[src/rtl/adpll_loop_ctrl.sv]
// ADPLL/CDR loop controller: counter-based signed phase detector, shift-gain
// PI filter with saturating integrator, and a lock detector.
module adpll_loop_ctrl #(
  parameter int ERR_W   = 8,
  parameter int CTRL_W  = 10,
  parameter int FRAC_W  = 4,
  parameter int GAIN_W  = 4,
  parameter int LOCK_CW = 6
) (
  input  logic               clk,
  input  logic               rst_n,
  input  logic               clr,
  input  logic               ref_edge,
  input  logic               fb_edge,
  input  logic [GAIN_W-1:0]  alpha_sh,
  input  logic [GAIN_W-1:0]  beta_sh,
  input  logic [ERR_W-2:0]   lock_tol,
  input  logic [LOCK_CW-1:0] lock_cnt,
  output logic [ERR_W-1:0]   phase_err,
  output logic               err_valid,
  output logic [CTRL_W-1:0]  ctrl_word,
  output logic               ctrl_valid,
  output logic               locked,
  output logic               lock_lost
);

  localparam int ACC_W = CTRL_W + FRAC_W;
  localparam logic [ERR_W-2:0]   CNT_MAX  = '1;
  localparam logic [ERR_W-2:0]   CNT_ONE  = 1;
  localparam logic [LOCK_CW-1:0] LOCK_ONE = 1;
  localparam logic [ACC_W-1:0]   ACC_MAX  = {1'b0, {(ACC_W-1){1'b1}}};
  localparam logic [ACC_W-1:0]   ACC_MIN  = {1'b1, {(ACC_W-1){1'b0}}};

  typedef enum logic [1:0] {PD_IDLE, PD_REF_LEAD, PD_FB_LEAD} pd_state_t;
  typedef enum logic [1:0] {LK_UNLOCKED, LK_LOCKING, LK_LOCKED} lk_state_t;

  pd_state_t          pd_state;
  lk_state_t          lk_state;
  logic [ERR_W-2:0]   cnt;
  logic               start;
  logic               err_slip;
  logic [ACC_W-1:0]   integ;
  logic [LOCK_CW-1:0] lcnt;

  // Feedback edges are meaningless until the reference has been seen once.
  logic             fb_qual;
  logic [ERR_W-2:0] cnt_inc;
  logic [ERR_W-1:0] err_pos;
  logic [ERR_W-1:0] err_neg;
  logic [ERR_W-1:0] err_max_pos;
  logic [ERR_W-1:0] err_max_neg;

  assign fb_qual     = fb_edge & start;
  assign cnt_inc     = (cnt == CNT_MAX) ? CNT_MAX : cnt + CNT_ONE;
  assign err_pos     = {1'b0, cnt_inc};
  assign err_neg     = '0 - err_pos;
  assign err_max_pos = {1'b0, CNT_MAX};
  assign err_max_neg = '0 - err_max_pos;

  always_ff @(posedge clk or negedge rst_n) begin
    if (!rst_n) begin
      pd_state  <= PD_IDLE;
      cnt       <= '0;
      start     <= 1'b0;
      phase_err <= '0;
      err_valid <= 1'b0;
      err_slip  <= 1'b0;
    end else if (clr) begin
      pd_state  <= PD_IDLE;
      cnt       <= '0;
      start     <= 1'b0;
      phase_err <= '0;
      err_valid <= 1'b0;
      err_slip  <= 1'b0;
    end else begin
      err_valid <= 1'b0;
      err_slip  <= 1'b0;
      if (ref_edge) start <= 1'b1;
      case (pd_state)
        PD_IDLE: begin
          if (ref_edge && fb_qual) begin
            phase_err <= '0;
            err_valid <= 1'b1;
          end else if (ref_edge) begin
            pd_state <= PD_REF_LEAD;
            cnt      <= '0;
          end else if (fb_qual) begin
            pd_state <= PD_FB_LEAD;
            cnt      <= '0;
          end
        end
        PD_REF_LEAD: begin
          if (fb_qual) begin
            phase_err <= err_pos;
            err_valid <= 1'b1;
            cnt       <= '0;
            pd_state  <= ref_edge ? PD_REF_LEAD : PD_IDLE;
          end else if (ref_edge) begin
            phase_err <= err_max_pos;
            err_valid <= 1'b1;
            err_slip  <= 1'b1;
            cnt       <= '0;
          end else begin
            cnt <= cnt_inc;
          end
        end
        PD_FB_LEAD: begin
          if (ref_edge) begin
            phase_err <= err_neg;
            err_valid <= 1'b1;
            cnt       <= '0;
            pd_state  <= fb_qual ? PD_FB_LEAD : PD_IDLE;
          end else if (fb_qual) begin
            phase_err <= err_max_neg;
            err_valid <= 1'b1;
            err_slip  <= 1'b1;
            cnt       <= '0;
          end else begin
            cnt <= cnt_inc;
          end
        end
        default: pd_state <= PD_IDLE;
      endcase
    end
  end

  function automatic logic [ACC_W-1:0] sat_acc(input logic [ACC_W:0] v);
    if (v[ACC_W] != v[ACC_W-1]) sat_acc = v[ACC_W] ? ACC_MIN : ACC_MAX;
    else                        sat_acc = v[ACC_W-1:0];
  endfunction

  // Error scaled into accumulator units; arithmetic shifts floor toward -inf.
  logic [ACC_W-1:0] e_sx;
  logic [ACC_W-1:0] e_int;
  logic [ACC_W-1:0] e_prop;
  logic [ACC_W:0]   integ_sum;
  logic [ACC_W-1:0] integ_new;
  logic [ACC_W:0]   filt_sum;
  logic [ACC_W-1:0] filt;

  assign e_sx      = {{(ACC_W-ERR_W){phase_err[ERR_W-1]}}, phase_err} << FRAC_W;
  assign e_int     = $signed(e_sx) >>> alpha_sh;
  assign e_prop    = $signed(e_sx) >>> beta_sh;
  assign integ_sum = {integ[ACC_W-1], integ} + {e_int[ACC_W-1], e_int};
  assign integ_new = (alpha_sh == '1) ? integ : sat_acc(integ_sum);
  assign filt_sum  = {integ_new[ACC_W-1], integ_new} + {e_prop[ACC_W-1], e_prop};
  assign filt      = sat_acc(filt_sum);

  always_ff @(posedge clk or negedge rst_n) begin
    if (!rst_n) begin
      integ      <= '0;
      ctrl_word  <= '0;
      ctrl_valid <= 1'b0;
    end else if (clr) begin
      integ      <= '0;
      ctrl_word  <= '0;
      ctrl_valid <= 1'b0;
    end else begin
      ctrl_valid <= err_valid;
      if (err_valid) begin
        integ     <= integ_new;
        ctrl_word <= filt[ACC_W-1:FRAC_W];
      end
    end
  end

  logic [ERR_W-1:0]   err_abs;
  logic               in_tol;
  logic [LOCK_CW-1:0] lock_need;
  logic [LOCK_CW-1:0] lcnt_inc;

  assign err_abs   = phase_err[ERR_W-1] ? ('0 - phase_err) : phase_err;
  assign in_tol    = !err_slip && (err_abs <= {1'b0, lock_tol});
  assign lock_need = (lock_cnt == '0) ? LOCK_ONE : lock_cnt;
  assign lcnt_inc  = lcnt + LOCK_ONE;

  always_ff @(posedge clk or negedge rst_n) begin
    if (!rst_n) begin
      lk_state  <= LK_UNLOCKED;
      lcnt      <= '0;
      locked    <= 1'b0;
      lock_lost <= 1'b0;
    end else if (clr) begin
      lk_state  <= LK_UNLOCKED;
      lcnt      <= '0;
      locked    <= 1'b0;
      lock_lost <= 1'b0;
    end else begin
      lock_lost <= 1'b0;
      if (err_valid) begin
        case (lk_state)
          LK_UNLOCKED: begin
            if (in_tol) begin
              lcnt <= LOCK_ONE;
              if (lock_need <= LOCK_ONE) begin
                lk_state <= LK_LOCKED;
                locked   <= 1'b1;
              end else begin
                lk_state <= LK_LOCKING;
              end
            end
          end
          LK_LOCKING: begin
            if (in_tol) begin
              lcnt <= lcnt_inc;
              // >= so a live reduction of lock_cnt still completes the lock.
              if (lcnt_inc >= lock_need) begin
                lk_state <= LK_LOCKED;
                locked   <= 1'b1;
              end
            end else begin
              lk_state <= LK_UNLOCKED;
              lcnt     <= '0;
            end
          end
          LK_LOCKED: begin
            if (!in_tol) begin
              lk_state  <= LK_UNLOCKED;
              lcnt      <= '0;
              locked    <= 1'b0;
              lock_lost <= 1'b1;
            end
          end
          default: lk_state <= LK_UNLOCKED;
        endcase
      end
    end
  end

endmodule

[config.mk]
export PLATFORM = asap7
export DESIGN_NAME = adpll_loop_ctrl
export DESIGN_NICKNAME = d
export VERILOG_FILES = /design/src/rtl/adpll_loop_ctrl.sv
export SDC_FILE = /design/constraint.sdc
export NUM_CORES = 1
export LEC_CHECK = 0
export BUFFER_PORTS_ARGS = -buffer_cell BUFx3_ASAP7_75t_R
export CELL_PAD_IN_SITES_DETAIL_PLACEMENT = 0
export CELL_PAD_IN_SITES_GLOBAL_PLACEMENT = 1
export CORE_MARGIN = 1.2
export CORE_UTILIZATION = 45
export CORNER = TC
export CTS_CLUSTER_DIAMETER = 10
export DETAILED_ROUTE_END_ITERATION = 12
export MAX_ROUTING_LAYER = M5
export PLACE_DENSITY_LB_ADDON = 0.1
export SYNTH_ARGS = -nofsm -noshare
export SYNTH_HDL_FRONTEND = slang
export SYNTH_SLANG_ARGS = --single-unit
[constraint.sdc]
# times in ps, capacitances in fF
create_clock -name clk -period 1100 [get_ports clk]
set_input_delay 110 -clock clk [delete_from_list [all_inputs] [get_ports clk]]
set_output_delay 110 -clock clk [all_outputs]
set_load 2 [all_outputs]
==> Word level (Yosys, flattened, before mapping) <==
Cells that the tools add are included.
{ "totals": {"out_inout_bits": 22, "word_cells": 139, "in_bits": 26, "register_bits": 55} }
{ "classes": {"n_eq_ne": 21, "shift": 2, "mux": 77, "n_addsub": 6, "magnitude_cmp": 3, "bitwise": 1, "n_reduce_logical": 16} }
{ "op_table": {"columns": ["cell", "n"], "rows": [
  ["14-bit 2-to-1 mux", 7],
  ["7-bit 2-to-1 mux", 9],
  ["8-bit 2-to-1 mux", 7],
  ["6-bit 2-to-1 mux", 6],
  ["14-bit by 14-bit adder with 15-bit output", 2],
  ["2-bit 2-to-1 mux", 14],
  ["12-bit by 4-bit >>> shifter with 14-bit output", 2],
  ["3-bit != test (second input constant)", 9],
  ["1-bit 2-to-1 mux", 24],
  ["8-bit case mux with 3 select lines", 1],
  ["7-bit case mux with 3 select lines", 1],
  ["10-bit 2-to-1 mux", 2],
  ["6-bit case mux with 3 select lines", 1],
  ["4-bit != test (second input constant)", 4],
  ["4-bit AND reduction", 4],
  ["2-bit case mux with 3 select lines", 2],
  ["8-bit by 7-bit less-or-equal comparator with 1-bit output", 1],
  ["4-bit nonzero test", 2],
  ["1-bit by 7-bit subtractor with 8-bit output (first input constant)", 1],
  ["1-bit by 8-bit subtractor with 8-bit output (first input constant)", 1],
  ["7-bit by 1-bit adder with 7-bit output (second input constant)", 1],
  ["7-bit == test (second input constant)", 1],
  ["7-bit AND reduction", 1],
  ["6-bit by 1-bit adder with 6-bit output (second input constant)", 1],
  ["15 further kinds", 22]
]} }

==> Longest topological paths before layout <==
Gate-level depths: netlist of run 1.
{ "depth": {"depth_word": 10, "ltp_mapped": 36, "depth_no_buf": 33} }

==> Worst setup path after synthesis of run 1 <==
No wires, ideal clock.
{ "synth_path": {"path_kind": "input -> register", "start": "input port alpha_sh[1]", "end": "register ctrl_word[8]", "cell_stages": 35, "slack_ps": -40.1, "n_path_buf": 3, "t_arrival_ps": 1115.5, "t_required_ps": 1075.4, "setup_time_ps": 24.6, "path_cell_list": "BUFx6f OA21x2 AO21x2 AO22x1 AO221x1 BUFx6f NAND2x2 AO31x2 MAJx2 AOI221x1 OR4x1 AND2x2 OA21x2 AO21x1 FAx1 BUFx2 NAND2x1 AND2x2 NAND2x1 OR4x1 AO31x2 OA211x2 AO22x1 AOI221x1 OR4x1 AO221x1 AO31x2 OA21x2 OA21x2 FAx1 OA21x2 INVx1 AO211x2 OA222x2 NAND2x2"} }
{ "synth_between": {"elab_chain_len": 10, "elab_cells_between_ends": 13, "classes_between": "2 x add/sub; 3 x eq/ne; 1 x shift; 7 x mux"} }
{ "synth_rtl": {"columns": ["item", "line_no", "source"], "rows": [
  ["from (decl)", "15", "input logic [GAIN_W-1:0] alpha_sh,"],
  ["12-bit by 4-bit >>> shifter with 14-bit output", "142", "assign e_int = $signed(e_sx) >>> alpha_sh;"],
  ["14-bit by 14-bit adder with 15-bit output", "144", "assign integ_sum = {integ[ACC_W-1], integ} + {e_int[ACC_W-1], e_int};"],
  ["14-bit 2-to-1 mux or 1-bit != test (tied branches)", "128", "if (v[ACC_W] != v[ACC_W-1]) sat_acc = v[ACC_W] ? ACC_MIN : ACC_MAX;"],
  ["14-bit 2-to-1 mux", "128", null],
  ["14-bit 2-to-1 mux (*)", "145", "assign integ_new = (alpha_sh == '1) ? integ : sat_acc(integ_sum);"],
  ["14-bit by 14-bit adder with 15-bit output (*)", "146", "assign filt_sum = {integ_new[ACC_W-1], integ_new} + {e_prop[ACC_W-1], e_prop};"],
  ["14-bit 2-to-1 mux or 1-bit != test (tied branches)", "128", null],
  ["14-bit 2-to-1 mux (*)", "128", null],
  ["10-bit 2-to-1 mux (*)", "160", "if (err_valid) begin"],
  ["10-bit 2-to-1 mux (*)", "154", "end else if (clr) begin"],
  ["to (signal assigned)", "162", "ctrl_word <= filt[ACC_W-1:FRAC_W];"],
  ["to (decl)", "21", "output logic [CTRL_W-1:0] ctrl_word,"]
]} }
Mark *: on every way between the ends. The rest lies on a longest branch, timed or not. The select of a mux whose other input is x is not followed.
A chain may end at the register's enable or synchronous reset.

==> Final worst setup path of run 1 <==
{ "layout_path": {"start": "register phase_err[0]", "end": "register ctrl_word[8]"} }
{ "layout_between": {"elab_chain_len": 10, "elab_cells_between_ends": 13, "classes_between": "2 x add/sub; 2 x eq/ne; 2 x shift; 7 x mux"} }
{ "layout_rtl": {"columns": ["item", "line_no", "source"], "rows": [
  ["from (decl)", "19", "output logic [ERR_W-1:0] phase_err,"],
  ["from (signal assigned)", "94", "phase_err <= err_pos;"],
  ["from (signal assigned)", "99", "phase_err <= err_max_pos;"],
  ["from (signal assigned)", "109", "phase_err <= err_neg;"],
  ["12-bit by 4-bit >>> shifter with 14-bit output", "142", null],
  ["14-bit by 14-bit adder with 15-bit output", "144", null],
  ["14-bit 2-to-1 mux or 1-bit != test (tied branches)", "128", null],
  ["14-bit 2-to-1 mux", "128", null],
  ["14-bit 2-to-1 mux", "145", null],
  ["14-bit by 14-bit adder with 15-bit output (*)", "146", null],
  ["14-bit 2-to-1 mux or 1-bit != test (tied branches)", "128", null],
  ["14-bit 2-to-1 mux (*)", "128", null],
  ["10-bit 2-to-1 mux (*)", "160", null],
  ["10-bit 2-to-1 mux (*)", "154", null]
]} }
Marked as above.

==> impl_metrics.tcl, run 1 <==
set metrics [dict create \
    clock_latency_ps 64 \
    combinationalPowerShare_pct 48.4 \
    p_leak_nw 91.1 \
    cpPeakStageDelay_ps 81 \
    die_x_um 16.9 \
    vias 7635 \
    nNetsFinal 904 \
    ys.flop_type "DFFASRHQNx1" \
    cp_top_family "compound AO/OA/AOI/OAI gates" \
    gr-usage-all-layers_pct 12.2 \
    synth_common_cells "75 x AO21x1, 71 x NAND2x1, 66 x INVx1, 55 x DFFASRHQNx1, 48 x OA21x2" \
    yosysSeqAreaShare_pct 22.1 \
    cts.sinks 55 \
    grt_pass1_wl_um 3490 \
    routabilityCongestion 0.668 \
    cts_resized 0 \
    finalClockSkew_ps 5.84 \
    rsz0062_at_grt "false" \
    die-height_um 16.9 \
    hold_viol_final 0 \
    dp_cells 968 \
    fin_tns_setup_ps 0 \
    root_buffer "BUFx4" \
    synth_warnings 1 \
    power_frac_seq_pct 29.2 \
    gr-total-overflow 0 \
    worst_ir_drop_vdd_mv 0.603 \
    synth_top_area_share_pct 22.1 \
    ys_types 48 \
    cts.htree.levels 2 \
    synthTopCellsByArea "DFFASRHQNx1 22%, AO21x1 6.9%, NAND2x1 6.6%" \
    crit_path_top_delay_cell "DFFASRHQNx1" \
    clk_pin_slew_ps 32 \
    num_io_pins 48 \
    grt_pass1_vias 7070 \
    n_antenna_cell 0 \
    utilization_pct 51.1 \
    rows 53 \
    internal_power_mw 0.0867 \
    fin_crit_sh_pct 96.5 \
    fin_area_um2 105 \
    vias_per_cell 7.77 \
    grt_start_max_net_pins 56 \
    worstPathMaxFanout 7 \
    initial_utilization_pct 45.8 \
    m2_usage_pct 19.0 \
    path_class "register to register" \
    cts_tree "done" \
    drt-wirelength-per-cell_um 2.25 \
    post-dp-hpwl_um 1760 \
    cp_num_buf_inv 3 \
    start_kind "register" \
    async_flop_share_pct 100 \
    power.density_nw_per_um2 1440 \
    fin_crit_ps 1061 \
    arrival_ps 1108 \
    drive_gt1_share_pct 37.4 \
    core_area_um2 206 \
    yosys.area.top_type "DFFASRHQNx1" \
    place_ws_ps -12.7 \
    maxSlewViolCount 0 \
    syn2layout_area_growth_pct 11.6 \
    cts_max_path_buffers 2 \
    setup_viol 0 \
    m3_usage_pct 22.0 \
    syn_area_um2 94.5 \
    maxSlewHeadroom_pct 39.5 \
    endpoint_kind "register" \
    top_usage_layer "M3" \
    critPathRequiredTime_ps 1146 \
    cap_violations 0 \
    m4_usage_pct 1.64 \
    worst_pin_slew_ps 194 \
    ant_nets 0 \
    outcome "completed" \
    netSwitchingFraction_pct 42.7 \
    drc 0 \
    dieArea_um2 285 \
    min_path_type "input port to register" \
    p_switching_mw 0.0647 \
    pwr-share-clk_pct 22.4 \
    synthCells 770 \
    synth_seq_cells 55 \
    finalWorstSetupSlack_ps 38.5 \
    cts_hold_buffers 0 \
    post_dp_cell_area_um2 104 \
    wirelength_um 2210 \
    yosysMostFrequentCell "AO21x1" \
    cts_setup_buffers 0 \
    cts_buffers 5 \
    numPortBuffers 47 \
    syn_area_per_cell_um2 0.123 \
    drt_pass1_iterations 4 \
    fmax_mhz 942 \
    first_iter_violations 163 \
    final_cells 982 \
]
[kinds of logic (layout without fill, tap and decap cells)]
logic type | count (synthesis) | in the layout | synth area share, %
xor gates and xnor gates | 33 | 33 | 5.64
AOI/OAI and AO/OA | 288 | 288 | 37.1
DFF | 55 | 55 | 22.1
other | 1 | 55 | 0.0463
adders and majority gates | 21 | 21 | 3.15
buffers and inverters | 127 | 179 | 8.02
and+or+nand+nor | 245 | 245 | 24.0
[power by group through the flow]
stage,Combinational [mW],Sequential [mW],Clock [mW]
floorplan,0.0615,0.0437,0
CTS,0.0727,0.0444,0.0347
global placement,0.0719,0.0456,0
finish,0.0734,0.0442,0.0339
detailed placement,0.0726,0.0457,0
global route,0.0769,0.0445,0.0366
[layout make-up]
cell class | instances | area [um^2]
fill | 1112 | 101
multi-input combinational | 587 | 66.3
sequential | 55 | 20.8
timing repair buffer | 97 | 8.54
inverter | 74 | 3.41
tap | 106 | 3.09
tie | 55 | 2.41
clock buffer | 6 | 0.685
clock inverter | 2 | 0.190
[routing by layer]
layer | up-vias | part of all wire, % | wire length, um
M5 | 0 | 2.9 | 64
M4 | 48 | 6.0 | 133
M6 | 0 | 0 | 0
M7 | - | 0 | 0
M2 | 4333 | 35 | 780
M3 | 341 | 56 | 1230
M1 | 2913 | - | -
[state kept, by name, indices dropped and copies added (netlist names), 2 cells and up]
signal	cells
integ	14
phase_err	8
lcnt	6
lk_state	2
ctrl_word	10
cnt	7
pd_state	2
[per-stage QoR]
step                total power, mW  hold WS (ps)
floorplan                     0.105          66.9
global placement              0.117          69.8
detailed placement            0.118          70.5
CTS                           0.152          58.5
global route                  0.158          56.9
finish                        0.152          62.3
[path summary, 6_finish.rpt]
path	endpoint	slack [ps]	depth (start not counted)	start
worst min register to register	ctrl_word[1]$_DFFE_PN0P_	69	3	ctrl_word[1]$_DFFE_PN0P_
min in group asynchronous	integ[12]$_DFFE_PN0P_	67	1	rst_n
worst min-delay path	integ[10]$_DFFE_PN0P_	62	2	clr
worst max register to register	ctrl_word[8]$_DFFE_PN0P_	39	33	phase_err[0]$_DFFE_PN0P_
worst max-delay path	ctrl_word[8]$_DFFE_PN0P_	39	33	phase_err[0]$_DFFE_PN0P_
max in group asynchronous	phase_err[4]$_DFFE_PN0P_	981	1	rst_n
[placed cells by master, fill, tap and decap left out, types with 10 or more instances in the layout]
cell type    netlist  final
AND2x2            37     36
AND3x1            26     26
AND4x1            10     10
AO21x1            75     75
AO221x1           16     16
AO22x1            15     14
AOI21x1           14     14
BUFx3              7     96
DFFASRHQNx1       55     55
INVx1             66     65
MAJx2             18     18
NAND2x1           71     68
NOR2x1            23     23
OA211x2           29     29
OA21x2            48     48
OAI21x1           23     23
OAI22x1           18     18
OR2x2             21     21
OR3x1             30     30
TIEHIx1            1     55
XNOR2x2           25     25
[worst register-to-register path, delay by kind of cell (launching register included)]
kind | cells | stage delay [ps]
compound gates | 18 | 505
fa+ha+maj | 3 | 135
buf+inv | 3 | 81
flops | 1 | 81
simple gates | 9 | 244
(Power assumes the default switching activity.)
==> inputs of run 2 (changes only) <==
==> constraint.sdc (replaced) <==
# times in ps, capacitances in fF
create_clock -name clk -period 1100 [get_ports clk]
set_input_delay 110 -clock clk [delete_from_list [all_inputs] [get_ports clk]]
set_output_delay 110 -clock clk [all_outputs]
set_load 5 [all_outputs]
==> run 2 against run 1 <==
Compared with the run above: count of clock-buffer cells in the layout is 1 higher; total power is 0.52% higher; sequential cell count stayed put; first-iteration DRC count is 26% higher; largest cell class unchanged; global-route usage is 0.16 points lower.
==> impl_metrics.tcl, run 2 (synthesis gave the netlist of run 1 again) <==
set metrics [dict create \
    outcome "completed" \
    dieArea_um2 285 \
    cap_violations 0 \
    cts_max_path_buffers 2 \
    cts_setup_buffers 0 \
    critPathRequiredTime_ps 1145 \
    drt_pass1_iterations 4 \
    gr-total-overflow 0 \
    cp_num_buf_inv 4 \
    fmax_mhz 945 \
    cts_hold_buffers 0 \
    clock_latency_ps 62 \
    min_path_type "input port to register" \
    cpPeakStageDelay_ps 90 \
    fin_tns_setup_ps 0 \
    n_antenna_cell 0 \
    die_x_um 16.9 \
    cp_top_family "compound AO/OA/AOI/OAI gates" \
    fill_cells 1123 \
    vias 7482 \
    clk_pin_slew_ps 32 \
    final_common_cell "BUFx3" \
    rsz0062_at_grt "false" \
    fin_area_um2 104 \
    gr-usage-all-layers_pct 12.0 \
    mostFrequentLayoutCells "78 x BUFx3, 75 x AO21x1, 68 x NAND2x1" \
    finalPower_mw 0.152 \
    maxSlewHeadroom_pct 40.9 \
    seqCellArea_um2 20.8 \
    reg.largest.list "integ x14, ctrl_word x10, phase_err x8" \
    worst_ir_drop_vdd_mv 0.581 \
    drc 0 \
    largest_reg_flops 14 \
    cts.sinks 55 \
    grt_pass1_vias 6829 \
    ant_nets 0 \
    cts_buffers 5 \
    initial_utilization_pct 45.8 \
    fin_crit_ps 1059 \
    cts_tree "done" \
    hold_viol_final 0 \
    setup_viol 0 \
    arrival_ps 1103 \
    post-dp-hpwl_um 1730 \
    cts.htree.levels 2 \
    crit_path_top_delay_cell "DFFASRHQNx1" \
    syn2layout_area_growth_pct 9.93 \
    endpoint_kind "register" \
    regMostFlops "integ" \
    cts_resized 0 \
    worstPathMaxFanout 9 \
    rows 53 \
    crit_top_cell "OA21x2" \
    wirelength_um 2180 \
    multi_input_area_um2 66.3 \
    num_io_pins 48 \
    drive_gt1_share_pct 36.1 \
    p_leak_nw 88.4 \
    worst_hold_slack_ps 62.3 \
    fin_crit_sh_pct 96.2 \
    power.density_nw_per_um2 1470 \
    grt_start_max_net_pins 56 \
    vias_per_cell 7.77 \
    core_area_um2 206 \
    numPortBuffers 47 \
    nNetsFinal 886 \
    routabilityCongestion 0.641 \
    utilization_pct 50.4 \
    path_class "register to register" \
    start_kind "register" \
    post_dp_cell_area_um2 103 \
    worst_pin_slew_ps 189 \
    die-height_um 16.9 \
    drt-wirelength-per-cell_um 2.26 \
    first_iter_violations 206 \
    finalClockSkew_ps 5.09 \
    grt_pass1_wl_um 3450 \
    root_buffer "BUFx4" \
    maxSlewViolCount 0 \
]
[run 2: where the power goes]
group | internal, mW | switching (mW) | total [mW]
combinational | 0.0341 | 0.0386 | 0.0728
sequential | 0.0390 | 0.00549 | 0.0445
clock | 0.0152 | 0.0198 | 0.0350
[run 2: cell type report]
class / instances / share of cell area, %
clock buffer: 7 / 0.856
inverter: 74 / 3.28
multi-input combinational: 587 / 63.8
sequential: 55 / 20.1
tap: 106 / 2.97
tie: 55 / 2.31
timing repair buffer: 79 / 6.71
[run 2: through the flow]
step,setup slack [ps],cells
2_1_floorplan,-1.56,824
3_3_place_gp,18.2,956
3_5_place_dp,-0.454,956
4_1_cts,45.6,963
5_1_grt,7.96,963
6_report,41.5,963
[run 2: per-layer routing]
metal | track usage, % | routed length (um) | vias to the layer above | share of wire (%)
M7 | - | 0 | - | 0
M6 | - | 0 | 0 | 0
M5 | 2.38 | 72 | 0 | 3.3
M4 | 1.76 | 125 | 54 | 5.7
M3 | 20.6 | 1170 | 321 | 54
M2 | 19.7 | 809 | 4232 | 37
M1 | - | - | 2875 | -
[run 2: path summary, 6_finish.rpt]
path                                               start                       end  slack [ps]  cells after the start
worst max-delay path            phase_err[0]$_DFFE_PN0P_  ctrl_word[8]$_DFFE_PN0P_          41                     34
worst min-delay path                                 clr     integ[10]$_DFFE_PN0P_          62                      2
worst max register to register  phase_err[0]$_DFFE_PN0P_  ctrl_word[8]$_DFFE_PN0P_          41                     34
worst min register to register        cnt[5]$_DFFE_PN0P_        cnt[5]$_DFFE_PN0P_          69                      1
max in group asynchronous                          rst_n         start$_DFFE_PN0P_         983                      1
min in group asynchronous                          rst_n     integ[12]$_DFFE_PN0P_          69                      1
==> inputs of run 3 (changes only) <==
--- a/config.mk
+++ b/config.mk
@@ -8,6 +8,7 @@
 export BUFFER_PORTS_ARGS = -buffer_cell BUFx3_ASAP7_75t_R
 export CELL_PAD_IN_SITES_DETAIL_PLACEMENT = 0
 export CELL_PAD_IN_SITES_GLOBAL_PLACEMENT = 1
+export CORE_ASPECT_RATIO = 1.25
 export CORE_MARGIN = 1.2
 export CORE_UTILIZATION = 45
 export CORNER = TC
==> run 3 against run 2 <==
Compared with the run above: register-to-register slack improved by 6 ps; count of clock-buffer cells in the layout decreased by 2; worst hold slack worse by 1.3 ps; sequential share of layout area fell by 0.18 points; clock power down 4%; non-clock buffer count up 5; worst setup slack improved by 5.9 ps; maximum frequency rose by 0.56%; cell area is 0.88% higher; critical endpoint unchanged; highest routed layer unchanged.
==> impl_metrics.tcl, run 3 (synthesis gave the netlist of run 1 again) <==
set metrics [dict create \
    gr-total-overflow 0 \
    worst_hold_slack_ps 61.0 \
    utilization_pct 51.0 \
    fin_area_um2 105 \
    worst_pin_slew_ps 185 \
    fill_cells 1157 \
    cts_resized 0 \
    worstRegToRegCells 34 \
    power.density_nw_per_um2 1440 \
    path_class "register to register" \
    p_leak_nw 89.4 \
    outcome "completed" \
    wirelength_um 2220 \
    drive_gt1_share_pct 36.5 \
    numPortBuffers 47 \
    post-dp-hpwl_um 1770 \
    cp_top_family "compound AO/OA/AOI/OAI gates" \
    grt_pass1_vias 6868 \
    vias_per_cell 7.54 \
    final_common_cell "BUFx3" \
    mostFrequentLayoutCells "80 x BUFx3, 75 x AO21x1, 68 x NAND2x1" \
    worstPathMaxFanout 9 \
    n_antenna_cell 0 \
    worst_r2r_endpoint "ctrl_word[8]$_DFFE_PN0P_" \
    cts.sinks 55 \
    syn2layout_area_growth_pct 10.9 \
    num_io_pins 48 \
    grt_pass1_wl_um 3480 \
    post_dp_cell_area_um2 103 \
    rsz0062_at_grt "false" \
    critPathRequiredTime_ps 1148 \
    ant_nets 0 \
    dieArea_um2 286 \
    start_kind "register" \
    drt_pass1_iterations 4 \
    fin_crit_ps 1053 \
    routabilityCongestion 0.642 \
    cts_tree "done" \
    drc 0 \
    finalClockSkew_ps 6.26 \
    endpoint_kind "register" \
    crit_path_top_delay_cell "DFFASRHQNx1" \
    gr-usage-all-layers_pct 12.3 \
    maxSlewViolCount 0 \
    core_area_um2 206 \
    rrSetupSlack_ps 47 \
    setup_viol 0 \
    nNetsFinal 891 \
    die_x_um 15.4 \
    cts_buffers 5 \
    largest_reg_flops 14 \
    regMostFlops "integ" \
    arrival_ps 1100 \
    first_iter_violations 163 \
    reg.largest.list "integ x14, ctrl_word x10, phase_err x8" \
    vias 7394 \
    clk_pin_slew_ps 37 \
    die-height_um 18.6 \
    hold_depth 2 \
    initial_utilization_pct 46.0 \
    drt-wirelength-per-cell_um 2.26 \
    cts_max_path_buffers 2 \
    cap_violations 0 \
    rows 59 \
    root_buffer "BUFx4" \
    worstReg2RegStart "phase_err[2]$_DFFE_PN0P_" \
    cpPeakStageDelay_ps 97 \
    crit_top_cell "OA21x2" \
    maxSlewHeadroom_pct 42.1 \
    fmax_mhz 950 \
    worstHoldEndpoint "integ[10]$_DFFE_PN0P_" \
    hold_viol_final 0 \
    cp_num_buf_inv 4 \
    cts.htree.levels 2 \
    worst_ir_drop_vdd_mv 0.646 \
    hp-start "clr" \
    clock_latency_ps 65 \
    fin_crit_sh_pct 95.7 \
    min_path_type "input port to register" \
    grt_start_max_net_pins 56 \
]
-- run 3: worst max-delay path by stage --
stage | to | cells past startpoint | startpoint | slack (ps)
after global placement | ctrl_word[8]$_DFFE_PN0P_ | 34 | alpha_sh[1] | 2
after detailed placement | ctrl_word[8]$_DFFE_PN0P_ | 36 | alpha_sh[1] | -5
after global routing | ctrl_word[8]$_DFFE_PN0P_ | 33 | phase_err[2]$_DFFE_PN0P_ | 11
after floorplan | ctrl_word[8]$_DFFE_PN0P_ | 35 | alpha_sh[1] | -2
after CTS | ctrl_word[8]$_DFFE_PN0P_ | 34 | phase_err[0]$_DFFE_PN0P_ | 28
final | ctrl_word[8]$_DFFE_PN0P_ | 34 | phase_err[2]$_DFFE_PN0P_ | 47
-- run 3: repair_timing --
item | 4_1_cts | 5_1_grt
setup endpoints to repair | 0 | 1
setup buffers | 0 | 6
hold buffers | 0 | 0
-- run 3: where the power goes --
group	internal, mW	switching (mW)
logic	0.0346	0.0385
registers	0.0390	0.00538
clock network	0.0103	0.0232
-- run 3: layer usage --
metal	vias up	global-route usage, %	wire (um)
M7	-	-	0
M6	0	-	0
M5	0	1.77	47
M4	39	1.46	100
M3	282	22.5	1280
M2	4188	19.3	792
M1	2885	-	-
-- run 3: area by class of cell --
class / instances / area (um^2) / area share, %
Clock buffer: 5 / 0.510 / 0.487
Tie cell: 55 / 2.41 / 2.29
Sequential cell: 55 / 20.8 / 19.9
Timing Repair Buffer: 84 / 7.58 / 7.23
Multi-Input combinational cell: 587 / 66.3 / 63.2
Clock inverter: 3 / 0.335 / 0.320
Tap cell: 118 / 3.44 / 3.28
Inverter: 74 / 3.41 / 3.25
-- run 3: per-stage QoR --
stage          cells  setup slack (ps)  power (mW)  setup TNS, ps
6_report         981              47.4       0.151              0
5_1_grt          981              10.7       0.157              0
4_1_cts          975              28.2       0.151              0
3_5_place_dp     967             -5.29       0.118          -5.29
3_3_place_gp     967              2.17       0.118              0
2_1_floorplan    824             -1.56       0.106          -1.56
-- run 3: worst reg2reg max path, delay by kind of cell (launching register included) --
family | cells | stage delay, ps
adders and majority gates | 3 | 113
AOI/OAI and AO/OA | 15 | 432
and+or+nand+nor | 12 | 290
buffers and inverters | 4 | 106
DFF | 1 | 97
